`config.mk`:
```
export PLATFORM = asap7
export DESIGN_NAME = keypad_scan
export DESIGN_NICKNAME = d
export VERILOG_FILES = /design/src/rtl/organ_pkg.sv /design/src/rtl/keypad_debounce.sv /design/src/rtl/keypad_scan.sv
export SDC_FILE = /design/constraint.sdc
export NUM_CORES = 1
export LEC_CHECK = 0
export ABC_AREA = 1
export ABC_CLOCK_PERIOD_IN_PS = 590
export BUFFER_PORTS_ARGS = -buffer_cell BUFx2_ASAP7_75t_R
export CAP_MARGIN = 10
export CORE_MARGIN = 1.2
export CORE_UTILIZATION = 25
export CORNER = TC
export DETAILED_ROUTE_END_ITERATION = 7
export GPL_ROUTABILITY_DRIVEN = 0
export PLACE_DENSITY_LB_ADDON = 0.3
export SLEW_MARGIN = 20
export SYNTH_ARGS = -nofsm -noshare
export SYNTH_HDL_FRONTEND = slang
export SYNTH_SLANG_ARGS = --single-unit
```
`constraint.sdc`:
```
# times in ps, capacitances in fF
create_clock -name sysclk -period 590 [get_ports sysclk]
set_input_delay 59 -clock sysclk [delete_from_list [all_inputs] [get_ports sysclk]]
set_output_delay 59 -clock sysclk [all_outputs]
set_load 1 [all_outputs]
```
`src/rtl/organ_pkg.sv`:
```
// Shared constants, state type and note decode for the organ key-input path.
package organ_pkg;

  localparam logic [2:0] KEY_NONE = 3'd7;

  localparam logic [1:0] TONE_LOW  = 2'b10;
  localparam logic [1:0] TONE_MID  = 2'b01;
  localparam logic [1:0] TONE_HIGH = 2'b11;
  localparam logic [1:0] TONE_OFF  = 2'b00;

  // Key-matrix indices (col*4 + row) of the tone-select keys.
  localparam int unsigned KEY_TONE_LOW  = 8;
  localparam int unsigned KEY_TONE_MID  = 9;
  localparam int unsigned KEY_TONE_HIGH = 10;
  localparam int unsigned KEY_TONE_OFF  = 11;

  localparam int unsigned NUM_NOTES = 7;

  typedef enum logic {IDLE, HELD} key_state_e;

  // Lowest-index pressed note among keys 0..6, or KEY_NONE.
  function automatic logic [2:0] note_decode(input logic [15:0] keys);
    logic [2:0] code;
    code = KEY_NONE;
    for (int i = int'(NUM_NOTES) - 1; i >= 0; i--) begin
      if (keys[i]) code = 3'(i);
    end
    return code;
  endfunction

endpackage

```
`src/rtl/keypad_debounce.sv`:
```
// Whole-snapshot debouncer: a raw scan is accepted only after DEBOUNCE_SCANS
// consecutive identical scans, so the stable vector never changes piecemeal.
module keypad_debounce #(
  parameter int unsigned DEBOUNCE_SCANS = 3
) (
  input  logic        sysclk,
  input  logic        rst,
  input  logic [15:0] raw_vec,
  input  logic        scan_done,
  output logic [15:0] stable_vec,
  output logic        stable_upd
);
  import organ_pkg::*;

  localparam int unsigned CntW = $clog2(DEBOUNCE_SCANS + 1);
  localparam logic [CntW-1:0] CntMax = CntW'(DEBOUNCE_SCANS);

  logic [15:0]     prev_q, prev_d;
  logic [15:0]     stable_q, stable_d;
  logic [CntW-1:0] cnt_q, cnt_d;
  logic            upd_q, upd_d;

  // Match counting and stable-vector load on each completed scan.
  always_comb begin
    prev_d   = prev_q;
    cnt_d    = cnt_q;
    stable_d = stable_q;
    upd_d    = 1'b0;
    if (scan_done) begin
      prev_d = raw_vec;
      if (raw_vec != prev_q) begin
        cnt_d = CntW'(1);
      end else if (cnt_q != CntMax) begin
        cnt_d = cnt_q + 1'b1;
      end
      if (cnt_d == CntMax) begin
        stable_d = raw_vec;
        upd_d    = 1'b1;
      end
    end
  end

  // Debounce state registers.
  always_ff @(posedge sysclk or posedge rst) begin
    if (rst) begin
      prev_q   <= '0;
      cnt_q    <= '0;
      stable_q <= '0;
      upd_q    <= 1'b0;
    end else begin
      prev_q   <= prev_d;
      cnt_q    <= cnt_d;
      stable_q <= stable_d;
      upd_q    <= upd_d;
    end
  end

  assign stable_vec = stable_q;
  assign stable_upd = upd_q;

endmodule

```
`src/rtl/keypad_scan.sv`:
```
// 4x4 active-low key-matrix scanner: column drive, row synchroniser, snapshot
// assembly, debounce, note/tone decode and press/release strobes.
module keypad_scan #(
  parameter int unsigned SCAN_DIV       = 4,
  parameter int unsigned DEBOUNCE_SCANS = 3
) (
  input  logic       sysclk,
  input  logic       rst,
  input  logic [3:0] key_row_n,
  output logic [3:0] key_col_n,
  output logic [2:0] key_code,
  output logic [1:0] tone,
  output logic       key_valid,
  output logic       key_press,
  output logic       key_release
);
  import organ_pkg::*;

  localparam int unsigned DivW = $clog2(SCAN_DIV);
  localparam logic [DivW-1:0] DivLast = DivW'(SCAN_DIV - 1);

  logic [3:0]      row_s1_q, row_s2_q;
  logic [DivW-1:0] div_q, div_d;
  logic [1:0]      col_q, col_d;
  logic [15:0]     raw_q, raw_d;
  logic            slot_end, scan_done;

  logic [15:0]     stable_vec;
  logic            stable_upd;

  key_state_e      state_q, state_d;
  logic [2:0]      key_code_q, key_code_d;
  logic [1:0]      tone_q, tone_d;
  logic            key_valid_q;
  logic            press_q, press_d;
  logic            release_q, release_d;

  logic [2:0]      note_cand;
  logic [1:0]      tone_cand;
  logic            tone_hit;

  // Keys 7 and 12..15 carry no function.
  logic unused_keys;
  assign unused_keys = ^{stable_vec[15:12], stable_vec[7]};

  assign slot_end  = (div_q == DivLast);
  assign scan_done = slot_end && (col_q == 2'd3);
  assign key_col_n = ~(4'b0001 << col_q);

  // Column slot timing and snapshot assembly; rows sampled at the end of each slot.
  always_comb begin
    div_d = slot_end ? '0 : div_q + 1'b1;
    col_d = slot_end ? col_q + 2'd1 : col_q;
    raw_d = raw_q;
    if (slot_end) raw_d[{col_q, 2'b00} +: 4] = ~row_s2_q;
  end

  // Synchroniser, scan counters and raw snapshot.
  always_ff @(posedge sysclk or posedge rst) begin
    if (rst) begin
      row_s1_q <= 4'hF;
      row_s2_q <= 4'hF;
      div_q    <= '0;
      col_q    <= '0;
      raw_q    <= '0;
    end else begin
      row_s1_q <= key_row_n;
      row_s2_q <= row_s1_q;
      div_q    <= div_d;
      col_q    <= col_d;
      raw_q    <= raw_d;
    end
  end

  // The debouncer sees the vector including this cycle's column-3 sample.
  keypad_debounce #(
    .DEBOUNCE_SCANS(DEBOUNCE_SCANS)
  ) u_debounce (
    .sysclk    (sysclk),
    .rst       (rst),
    .raw_vec   (raw_d),
    .scan_done (scan_done),
    .stable_vec(stable_vec),
    .stable_upd(stable_upd)
  );

  // Tone candidate: lowest-index pressed tone key wins.
  always_comb begin
    tone_hit  = 1'b1;
    tone_cand = TONE_OFF;
    if (stable_vec[KEY_TONE_LOW]) begin
      tone_cand = TONE_LOW;
    end else if (stable_vec[KEY_TONE_MID]) begin
      tone_cand = TONE_MID;
    end else if (stable_vec[KEY_TONE_HIGH]) begin
      tone_cand = TONE_HIGH;
    end else if (stable_vec[KEY_TONE_OFF]) begin
      tone_cand = TONE_OFF;
    end else begin
      tone_hit = 1'b0;
    end
  end

  assign note_cand = note_decode(stable_vec);

  // Note FSM and tone latch, advanced only on stable updates.
  always_comb begin
    state_d    = state_q;
    key_code_d = key_code_q;
    tone_d     = tone_q;
    press_d    = 1'b0;
    release_d  = 1'b0;
    if (stable_upd) begin
      if (tone_hit) tone_d = tone_cand;
      case (state_q)
        IDLE: begin
          if (note_cand != KEY_NONE) begin
            state_d    = HELD;
            key_code_d = note_cand;
            press_d    = 1'b1;
          end
        end
        HELD: begin
          if (note_cand == KEY_NONE) begin
            state_d    = IDLE;
            key_code_d = KEY_NONE;
            release_d  = 1'b1;
          end else if (note_cand != key_code_q) begin
            // Roll-over to another note: new press, no release.
            key_code_d = note_cand;
            press_d    = 1'b1;
          end
        end
        default: state_d = IDLE;
      endcase
    end
  end

  // FSM and output registers.
  always_ff @(posedge sysclk or posedge rst) begin
    if (rst) begin
      state_q     <= IDLE;
      key_code_q  <= KEY_NONE;
      tone_q      <= TONE_OFF;
      key_valid_q <= 1'b0;
      press_q     <= 1'b0;
      release_q   <= 1'b0;
    end else begin
      state_q     <= state_d;
      key_code_q  <= key_code_d;
      tone_q      <= tone_d;
      key_valid_q <= (key_code_d != KEY_NONE);
      press_q     <= press_d;
      release_q   <= release_d;
    end
  end

  assign key_code    = key_code_q;
  assign tone        = tone_q;
  assign key_valid   = key_valid_q;
  assign key_press   = press_q;
  assign key_release = release_q;

endmodule

```
==> results of run 1 <==
worst max-delay path: cells and delay by family, from the launching register on:
family,cells,cell delay [ps]
xor gates and xnor gates,1,35
AOI/OAI and AO/OA,1,22
and+or+nand+nor,8,216
DFF,1,78
buffers and inverters,2,79
routing by layer:
metal	vias to the layer above	GRT usage [%]	wire, um
M1	1443	-	-
M2	2141	9.41	482
M3	93	8.22	555
M4	10	1.54	60
M5	0	0.908	14
M6	0	0	0
M7	-	0	0
layout make-up:
| class | instances | share of cell area [%] |
|---|---|---|
| inverters | 71 | 4.72 |
| multi-input cells | 275 | 46.4 |
| flip-flops and latches | 67 | 34.8 |
| well taps | 118 | 4.72 |
| clock buffers | 11 | 1.74 |
| tie cells | 67 | 4.02 |
| clock inverters | 5 | 0.600 |
| repair buffers | 27 | 2.98 |
cell families (layout without fill, tap and decap cells):
logic type / after synthesis / count (layout) / share of synthesized area, %
flops: 67 / 67 / 38.7
buf+inv: 89 / 114 / 9.73
xor+xnor: 15 / 15 / 3.75
compound gates: 91 / 91 / 15.3
simple gates: 169 / 169 / 32.5
other cells: 1 / 67 / 0.0666
worst min-delay path by stage:
stage / from / end / slack [ps]
CTS: key_row_n[1] / row_s1_q[1] / 6
global route: key_row_n[3] / row_s1_q[3] / 3
global placement: row_s1_q[2] / row_s2_q[2] / 47
finish: key_row_n[3] / row_s1_q[3] / 10
detailed placement: row_s1_q[1] / row_s2_q[1] / 48
floorplan: row_s1_q[0] / row_s2_q[0] / 47
through the flow:
step	hold WS (ps)	setup WS [ps]	util [%]	instance area [um^2]
finish	9.76	137	28.3	72.9
global route	2.82	119	28.3	72.9
detailed placement	47.8	136	27.6	70.9
CTS	6.04	136	28.3	72.9
global placement	46.8	145	27.6	70.9
floorplan	46.6	239	-	68.5
synth_stat cells, drive strengths merged:
cell       count
INV           71
OA22           1
DFFASRHQN     67
NOR2          48
OR3            1
OAI22          1
AND3           2
AND4           1
OA211          2
NAND3         39
AOI21         18
TIEHI          1
AO21          22
OAI21         36
OA21           7
XNOR2          3
AND2           7
NOR3           4
AOI22          4
XOR2          12
NAND2         67
BUF           18
repair_timing:
action | CTS | global route
endpoints found under the hold margin | 4 | 0
setup endpoints to repair | 0 | 0
hold buffers | 4 | 0
flip-flops by register name, indices dropped and copies added, names as in the netlist, 2 cells and up:
name,cells
col_q,2
div_q,2
key_code,3
raw_q,16
row_s1_q,4
row_s2_q,4
tone,2
u_debounce.cnt_q,2
u_debounce.prev_q,16
u_debounce.stable_vec,11
cell usage in the layout (no fill, tap or decap), types with 5 or more instances in the layout:
cell	n
TIEHIx1	67
XOR2x2	9
AND2x2	5
AO21x1	22
NAND3x1	27
BUFx2	21
NAND2x2	25
OAI21x1	36
AOI21x1	18
DFFASRHQNx1	67
NOR2x1	44
OA21x2	7
NAND3x2	12
BUFx4	9
INVx1	63
NAND2x1	42
power groups by stage:
stage          clock network [W]  logic (W)  registers [W]
3_3_place_gp                   0  0.0000310       0.000106
4_1_cts                0.0000987  0.0000317       0.000103
3_5_place_dp                   0  0.0000312       0.000106
6_report               0.0000957  0.0000315       0.000103
5_1_grt                 0.000103  0.0000337       0.000103
2_1_floorplan                  0  0.0000298       0.000104
==> results_dict.tcl, run 1 <==
set metrics [dict create \
    h-tree-depth 3 \
    detailedRoute.firstIterationViolations 38 \
    grt_max_degree 40 \
    final-hold-violation-count 0 \
    clock-sinks 67 \
    n_fill_cell 1184 \
    synth-seq-cells 67 \
    drc 0 \
    grt_pass1_vias 3609 \
    leakage_nw 47.1 \
    crit_fanout 15 \
    synthDistinctLibCells 37 \
    crit_path_start "div_q[0]" \
    drt-vias-per-instance 5.75 \
    grt_use_total_pct 4.11 \
    synth_area_leaders "DFFASRHQNx1, NAND3x1, OAI21x1" \
    multiInputGateArea_um2 33.8 \
    startpoint_type "flop" \
    cp-end-kind "flop" \
    cts-root-buf "BUFx4" \
    dp_hpwl_um 833 \
    start_util_pct 25.5 \
    die_w_um 18.6 \
    hold_path_depth 2 \
    cts_made_buffers 9 \
    peakVddDrop_mv 0.796 \
    critPathMaxStageDelay_ps 78 \
    netSwitchingPower_w 0.0000785 \
    fin_nets 524 \
    pwr-share-clk_pct 41.6 \
    cp-endpoint "u_debounce.stable_vec[11]" \
    slew_violations 0 \
    setup-tns-final_ps 0 \
    synthCells 432 \
    slew_headroom_pct 39.5 \
    vias 3687 \
    hold_path.class "in -> reg" \
    dr.pass1.iters 2 \
    core_area_um2 257 \
    fin_crit_sh_pct 76.8 \
    status "complete, no violations" \
    ant_nets 0 \
    regToRegSetupSlack_ps 137 \
    routed_wl_um 1110 \
    placed_cells 621 \
    final_cells 641 \
    syn-cell-area_um2 65.7 \
    yosysTopAreaCellShare_pct 38.7 \
    yosysSeqAreaShare_pct 38.7 \
    swShare_pct 34.1 \
    cts_setup_buffers 0 \
    antenna_cells 0 \
    clock_path_buffers 2 \
    min_period_ps 453 \
    regArea_um2 25.4 \
    rsz0062_at_grt "false" \
    die_h_um 18.6 \
    path_clk_slew_ps 24 \
    setup_viol 0 \
    dieArea_um2 346 \
    power_density_nw_per_um2 3160 \
    r2r_cells 12 \
    crit_chain "NOR2x2 > BUFx3 > AOI21x1 > INVx1 > NAND2x2 > XOR2x2 > NAND2x1 > NOR2x1 > NAND2x1 > NOR2x2 > NAND3x1 > NAND2x2" \
    port_buffers 17 \
    worst_pin_slew_ps 194 \
    grt.overflow.total 0 \
    ios 18 \
    final_layout_size_suffix_gt1_share_pct 22.9 \
    critical_path_class "reg -> reg" \
    p_comb_share_pct 13.7 \
    drt-wirelength-per-cell_um 1.73 \
    r2r-start "div_q[0]" \
    cts_tree "built" \
    clock_skew_ps 4.13 \
    syn_avg_cell_area_um2 0.152 \
    pwr-share-seq_pct 44.7 \
    cap_violations 0 \
    syn_to_final_growth_pct 11.1 \
    cp.arrival_ps 499 \
    worst_path_max_delay_cell "DFFASRHQNx1" \
    rows 59 \
    power_w 0.000230 \
    synth_area_leader_cell "DFFASRHQNx1" \
    fmax_mhz 2210 \
    p_int_w 0.000152 \
    cp.required_ps 636 \
    r2r-end "u_debounce.stable_vec[11]" \
    grt_pass1_wl_um 1810 \
    ys_warn_count 1 \
    post_cts_resize_count 0 \
    clock_latency_ps 64 \
]
Note: power is estimated with default switching activity, not from simulation.
==> inputs of run 2 (changes only) <==
--- a/config.mk
+++ b/config.mk
@@ -5,8 +5,8 @@
 export SDC_FILE = /design/constraint.sdc
 export NUM_CORES = 1
 export LEC_CHECK = 0
-export ABC_AREA = 1
-export ABC_CLOCK_PERIOD_IN_PS = 590
+export ABC_AREA = 0
+export ABC_CLOCK_PERIOD_IN_PS = 440
 export BUFFER_PORTS_ARGS = -buffer_cell BUFx2_ASAP7_75t_R
 export CAP_MARGIN = 10
 export CORE_MARGIN = 1.2
==> constraint.sdc (replaced) <==
# times in ps, capacitances in fF
create_clock -name sysclk -period 440 [get_ports sysclk]
set_input_delay 44 -clock sysclk [delete_from_list [all_inputs] [get_ports sysclk]]
set_output_delay 44 -clock sysclk [all_outputs]
set_load 1 [all_outputs]
==> run 2 against run 1 <==
  * Power increased by 35%
  * Register-to-register slack worse by 120 ps
  * Sequential cell count unchanged
  * Via count shrank 6.9%
  * Routed wire length is 13% lower
  * Sequential power is 33% higher
  * Cell count decreased by 14%
  * Clock-buffer cell count rose by 3
  * Critical endpoint is now u_debounce.stable_vec[4]
==> results_dict.tcl, run 2 <==
set metrics [dict create \
    p_comb_share_pct 10.2 \
    clock_path_buffers 2 \
    synthDistinctLibCells 35 \
    min_period_ps 424 \
    synth-seq-cells 67 \
    synth.most_common_cell "DFFASRHQNx1" \
    clock_latency_ps 64 \
    dr_wl_m4_um 59 \
    hold_path.class "in -> reg" \
    syn-cell-area_um2 51.1 \
    critical_path_class "reg -> reg" \
    final_util_pct 30.3 \
    synth_xor_area_share_pct 4.08 \
    cp.required_ps 486 \
    synth-simple-area-share_pct 18.4 \
    pwr-share-seq_pct 44.0 \
    setup_viol 0 \
    fin_nets 448 \
    ios 18 \
    dr.pass1.iters 3 \
    netSwitchingPower_w 0.0000894 \
    drt-vias-per-instance 6.23 \
    fin_crit_sh_pct 96.3 \
    synth_area_leaders "DFFASRHQNx1, OA21x2, INVx1" \
    synthCells 344 \
    m2_usage_pct 10.9 \
    peakVddDrop_mv 1.69 \
    yosysSeqAreaShare_pct 49.7 \
    h-tree-depth 3 \
    grt_max_degree 35 \
    clock-sinks 67 \
    synth_compound_area_share_pct 20.0 \
    leakage_nw 42.7 \
    synth_comb_area_leader "compound AO/OA/AOI/OAI gates" \
    detailedRoute.firstIterationViolations 121 \
    worst_pin_slew_ps 114 \
    final-hold-violation-count 0 \
    start_util_pct 25.6 \
    drc 0 \
    startpoint_type "flop" \
    status "complete, no violations" \
    pwr-share-clk_pct 45.8 \
    power_density_nw_per_um2 5150 \
    synthArstFlopShare_pct 100 \
    rows 52 \
    m2_length_um 444 \
    grt.overflow.total 0 \
    synth_area_leader_cell "DFFASRHQNx1" \
    routed_wl_um 968 \
    antenna_cells 0 \
    path_clk_slew_ps 22 \
    stdcell_area_um2 60.6 \
    cp-end-kind "flop" \
    setup-tns-final_ps 0 \
    yosys.area_share.adder_pct 0 \
    dp_hpwl_um 722 \
    dieArea_um2 279 \
    slew_headroom_pct 64.4 \
    grt_pass1_vias 3149 \
    p_int_w 0.000222 \
    cp.arrival_ps 470 \
    die_h_um 16.7 \
    clock_skew_ps 4.36 \
    fmax_mhz 2360 \
    rsz0062_at_grt "false" \
    cts_setup_buffers 0 \
    yosysTopAreaCellShare_pct 49.7 \
    cap_violations 0 \
    ant_nets 0 \
    drt-wirelength-per-cell_um 1.76 \
    ys_warn_count 1 \
    syn_to_final_growth_pct 18.4 \
    top_usage_layer "M2" \
    wl_m3_um 450 \
    slew_violations 0 \
    die_w_um 16.7 \
    vias 3433 \
    port_buffers 17 \
    core_area_um2 200 \
    cts_tree "built" \
    syn_avg_cell_area_um2 0.149 \
    swShare_pct 28.7 \
    placed_cell_area_um2 58.0 \
    ys_top_cells_by_count "DFFASRHQNx1, INVx1, OA21x2" \
    grtUsagem3_pct 8.09 \
    grt_use_m4_pct 1.61 \
    crit_fanout 12 \
    grt_use_total_pct 4.44 \
    cts-root-buf "BUFx4" \
    yosys_most_used_dff "DFFASRHQNx1" \
    final_cell_mix "DFFASRHQNx1, TIEHIx1, INVx1" \
    cts_made_buffers 9 \
    final_layout_size_suffix_gt1_share_pct 28.6 \
    grt_pass1_wl_um 1620 \
]
[run 2: final cells by class]
| type | count | area, um^2 |
|---|---|---|
| clock buffers | 14 | 1.78 |
| clock inverters | 2 | 0.160 |
| fillers | 942 | 140 |
| inverters | 50 | 2.22 |
| multi-input cells | 205 | 21.7 |
| flip-flops and latches | 67 | 25.4 |
| well taps | 104 | 3.03 |
| tie cells | 67 | 2.93 |
| repair buffers | 42 | 3.35 |
[run 2: cells by family (layout without fill, tap and decap cells)]
group,Yosys count,after routing
buf+inv,71,108
flops,67,67
xor+xnor,13,13
simple gates,99,99
other cells,1,67
compound gates,93,93
[run 2: critical path: stages, from the launching register on]
cell and delay, ps:
DFFASRHQNx1 82, AND2x2 43, INVx2 21, OA21x2 28
OR4x1 37, OR5x1 52, OR5x1 54, NOR3x1 49
OA21x2 38
[run 2: final timing paths]
kind                              startpoint                  endpoint  slack, ps  cells after the start
worst min-delay path            key_row_n[3]               row_s1_q[3]         13                      3
min in group asynchronous                rst                   tone[1]         15                      3
worst min register to register   row_s1_q[1]               row_s2_q[1]         46                      1
worst max-delay path                col_q[1]  u_debounce.stable_vec[4]         16                      8
worst max register to register      col_q[1]  u_debounce.stable_vec[4]         16                      8
max in group asynchronous                rst               row_s1_q[3]        282                      4
[run 2: per-layer routing]
layer / vias to the layer above / part of all wire [%]
M7: - / 0
M6: 0 / 0
M5: 0 / 1.4
M4: 17 / 6.1
M3: 122 / 46
M2: 1992 / 46
M1: 1302 / -
[run 2: timing repair]
action                    CTS  global route
hold endpoints to repair   12             0
hold buffers                9             0
resized for setup           0             0
[run 2: stage by stage]
step                power (W)  cells  setup slack [ps]  hold WS [ps]
detailed placement   0.000171    526              21.0          47.4
CTS                  0.000315    551              16.4          9.88
global placement     0.000171    526              28.9          46.8
floorplan            0.000167    410              34.8          33.6
global route         0.000323    551              3.30          8.34
finish               0.000312    551              16.1          13.2
[run 2: power by group through the flow]
stage	Clock [W]	Sequential (W)	Combinational, W
finish	0.000143	0.000137	0.0000319
floorplan	0	0.000139	0.0000272
detailed placement	0	0.000141	0.0000305
global placement	0	0.000141	0.0000306
CTS	0.000146	0.000137	0.0000319
global route	0.000152	0.000138	0.0000340
==> inputs of run 3 (changes only) <==
--- a/config.mk
+++ b/config.mk
@@ -18,4 +18,6 @@
 export SLEW_MARGIN = 20
 export SYNTH_ARGS = -nofsm -noshare
 export SYNTH_HDL_FRONTEND = slang
+export SYNTH_HIERARCHICAL = 1
+export SYNTH_MINIMUM_KEEP_SIZE = 0
 export SYNTH_SLANG_ARGS = --single-unit
==> run 3 against run 2 <==
  * Sequential share of layout area rose by 3.7 points
  * Critical path depth rose by 2
  * Non-clock buffer count fell by 5
  * Sequential power barely moved
  * Cell count fell by 11%
  * Worst hold slack got worse by 0.73 ps
  * Routed wire length fell by 17%
  * Maximum frequency rose by 0.33%
==> results_dict.tcl, run 3 <==
set metrics [dict create \
    dpl_worst_slack_ps 13.7 \
    ios 18 \
    setup_ws_ps 17.5 \
    clock_path_buffers 2 \
    fmax_mhz 2370 \
    grt_use_m4_pct 1.34 \
    synthCells 286 \
    worst_pin_slew_ps 227 \
    syn_avg_cell_area_um2 0.163 \
    power_density_nw_per_um2 5500 \
    grt.overflow.total 0 \
    cts-root-buf "BUFx4" \
    rows 50 \
    placed_cells 465 \
    hold_path.class "in -> async" \
    wl_m3_um 388 \
    path_clk_slew_ps 23 \
    cp.arrival_ps 467 \
    final_cell_mix "DFFASRHQNx1, TIEHIx1, INVx1" \
    dp_hpwl_um 584 \
    cts_made_buffers 9 \
    dr_wl_m4_um 40 \
    core_area_um2 184 \
    grtUsagem3_pct 7.48 \
    final_util_pct 30.3 \
    detailedRoute.firstIterationViolations 84 \
    critical_path_class "reg -> reg" \
    startpoint_type "flop" \
    crit_fanout 14 \
    dr.pass1.iters 4 \
    setup_viol 0 \
    slew_headroom_pct 29.0 \
    grt_pass1_vias 2466 \
    ant_nets 0 \
    start_util_pct 25.4 \
    die_w_um 16.1 \
    clock_latency_ps 63 \
    status "complete, no violations" \
    dieArea_um2 258 \
    fin_crit_sh_pct 96.0 \
    final_layout_size_suffix_gt1_share_pct 32.3 \
    syn-cell-area_um2 46.7 \
    drt-wirelength-per-cell_um 1.63 \
    final-hold-violation-count 0 \
    die_h_um 16.1 \
    cts_setup_buffers 0 \
    top_usage_layer "M2" \
    cp-end-kind "flop" \
    ys_warn_count 33 \
    cts_tree "built" \
    slew_violations 0 \
    antenna_cells 0 \
    clock-sinks 67 \
    grt_pass1_wl_um 1290 \
    peakVddDrop_mv 1.33 \
    vias 2703 \
    drc 0 \
    m2_usage_pct 9.22 \
    hold_ws_ps 12.5 \
    syn_to_final_growth_pct 19.2 \
    leakage_nw 37.8 \
    grt_use_total_pct 4.02 \
    cap_violations 0 \
    fin_nets 391 \
    rsz0062_at_grt "false" \
    grt_max_degree 22 \
    routed_wl_um 799 \
    drt-vias-per-instance 5.52 \
    cp.required_ps 485 \
    setup-tns-final_ps 0 \
    regToRegSetupSlack_ps 18 \
    port_buffers 17 \
    min_period_ps 422 \
    h-tree-depth 3 \
    clock_skew_ps 4.25 \
    final_cells 490 \
    m2_length_um 344 \
]
## run 3: timing repair
item                                   CTS  global route
resized for setup                        0             2
hold buffers                             9             0
setup endpoints to repair                0            11
endpoints found under the hold margin   11             0
## run 3: final timing paths
kind	depth (start not counted)	endpoint	start
min	3	u_debounce/stable_vec[8]	rst
min reg2reg	1	row_s2_q[2]	row_s1_q[2]
max	10	u_debounce/stable_vec[0]	div_q[0]
min in group sysclk	3	row_s1_q[1]	key_row_n[1]
max reg2reg	10	u_debounce/stable_vec[0]	div_q[0]
max in group asynchronous	4	raw_q[2]	rst
## run 3: area by class of cell
| type | instances | area, um^2 |
|---|---|---|
| clock buffer | 14 | 1.81 |
| timing repair buffer | 37 | 3.03 |
| fill | 815 | 128 |
| inverter | 40 | 1.75 |
| multi-input combinational | 163 | 17.7 |
| tie | 67 | 2.93 |
| sequential | 67 | 25.4 |
| tap | 100 | 2.92 |
| clock inverter | 2 | 0.146 |
## run 3: critical path, stage by stage, from the launching register on
cell	delay, ps
DFFASRHQNx1	75
OR3x1	45
NOR2x1	30
NOR2x1	16
AO21x1	35
XNOR2x2	32
OR4x1	32
OR5x1	38
BUFx3	31
NOR3x2	33
OA21x2	31
## run 3: metrics by stage
| stage | cell area, um^2 | total power, W |
|---|---|---|
| detailed placement | 53.0 | 0.000166 |
| floorplan | 49.6 | 0.000161 |
| global route | 55.7 | 0.000318 |
| global placement | 52.8 | 0.000165 |
| finish | 55.7 | 0.000306 |
| CTS | 55.7 | 0.000310 |
## run 3: metal layers
metal	up-vias	share of wire (%)
M7	-	0
M6	0	0
M5	0	3.4
M4	23	5.0
M3	88	49
M2	1540	43
M1	1052	-
## run 3: report_power, final
group / internal, W / switching, W / total, W
combinational: 0.0000129 / 0.0000151 / 0.0000280
clock: 0.0000785 / 0.0000646 / 0.000143
sequential: 0.000131 / 0.00000404 / 0.000135
total: 0.000223 / 0.0000837 / 0.000306
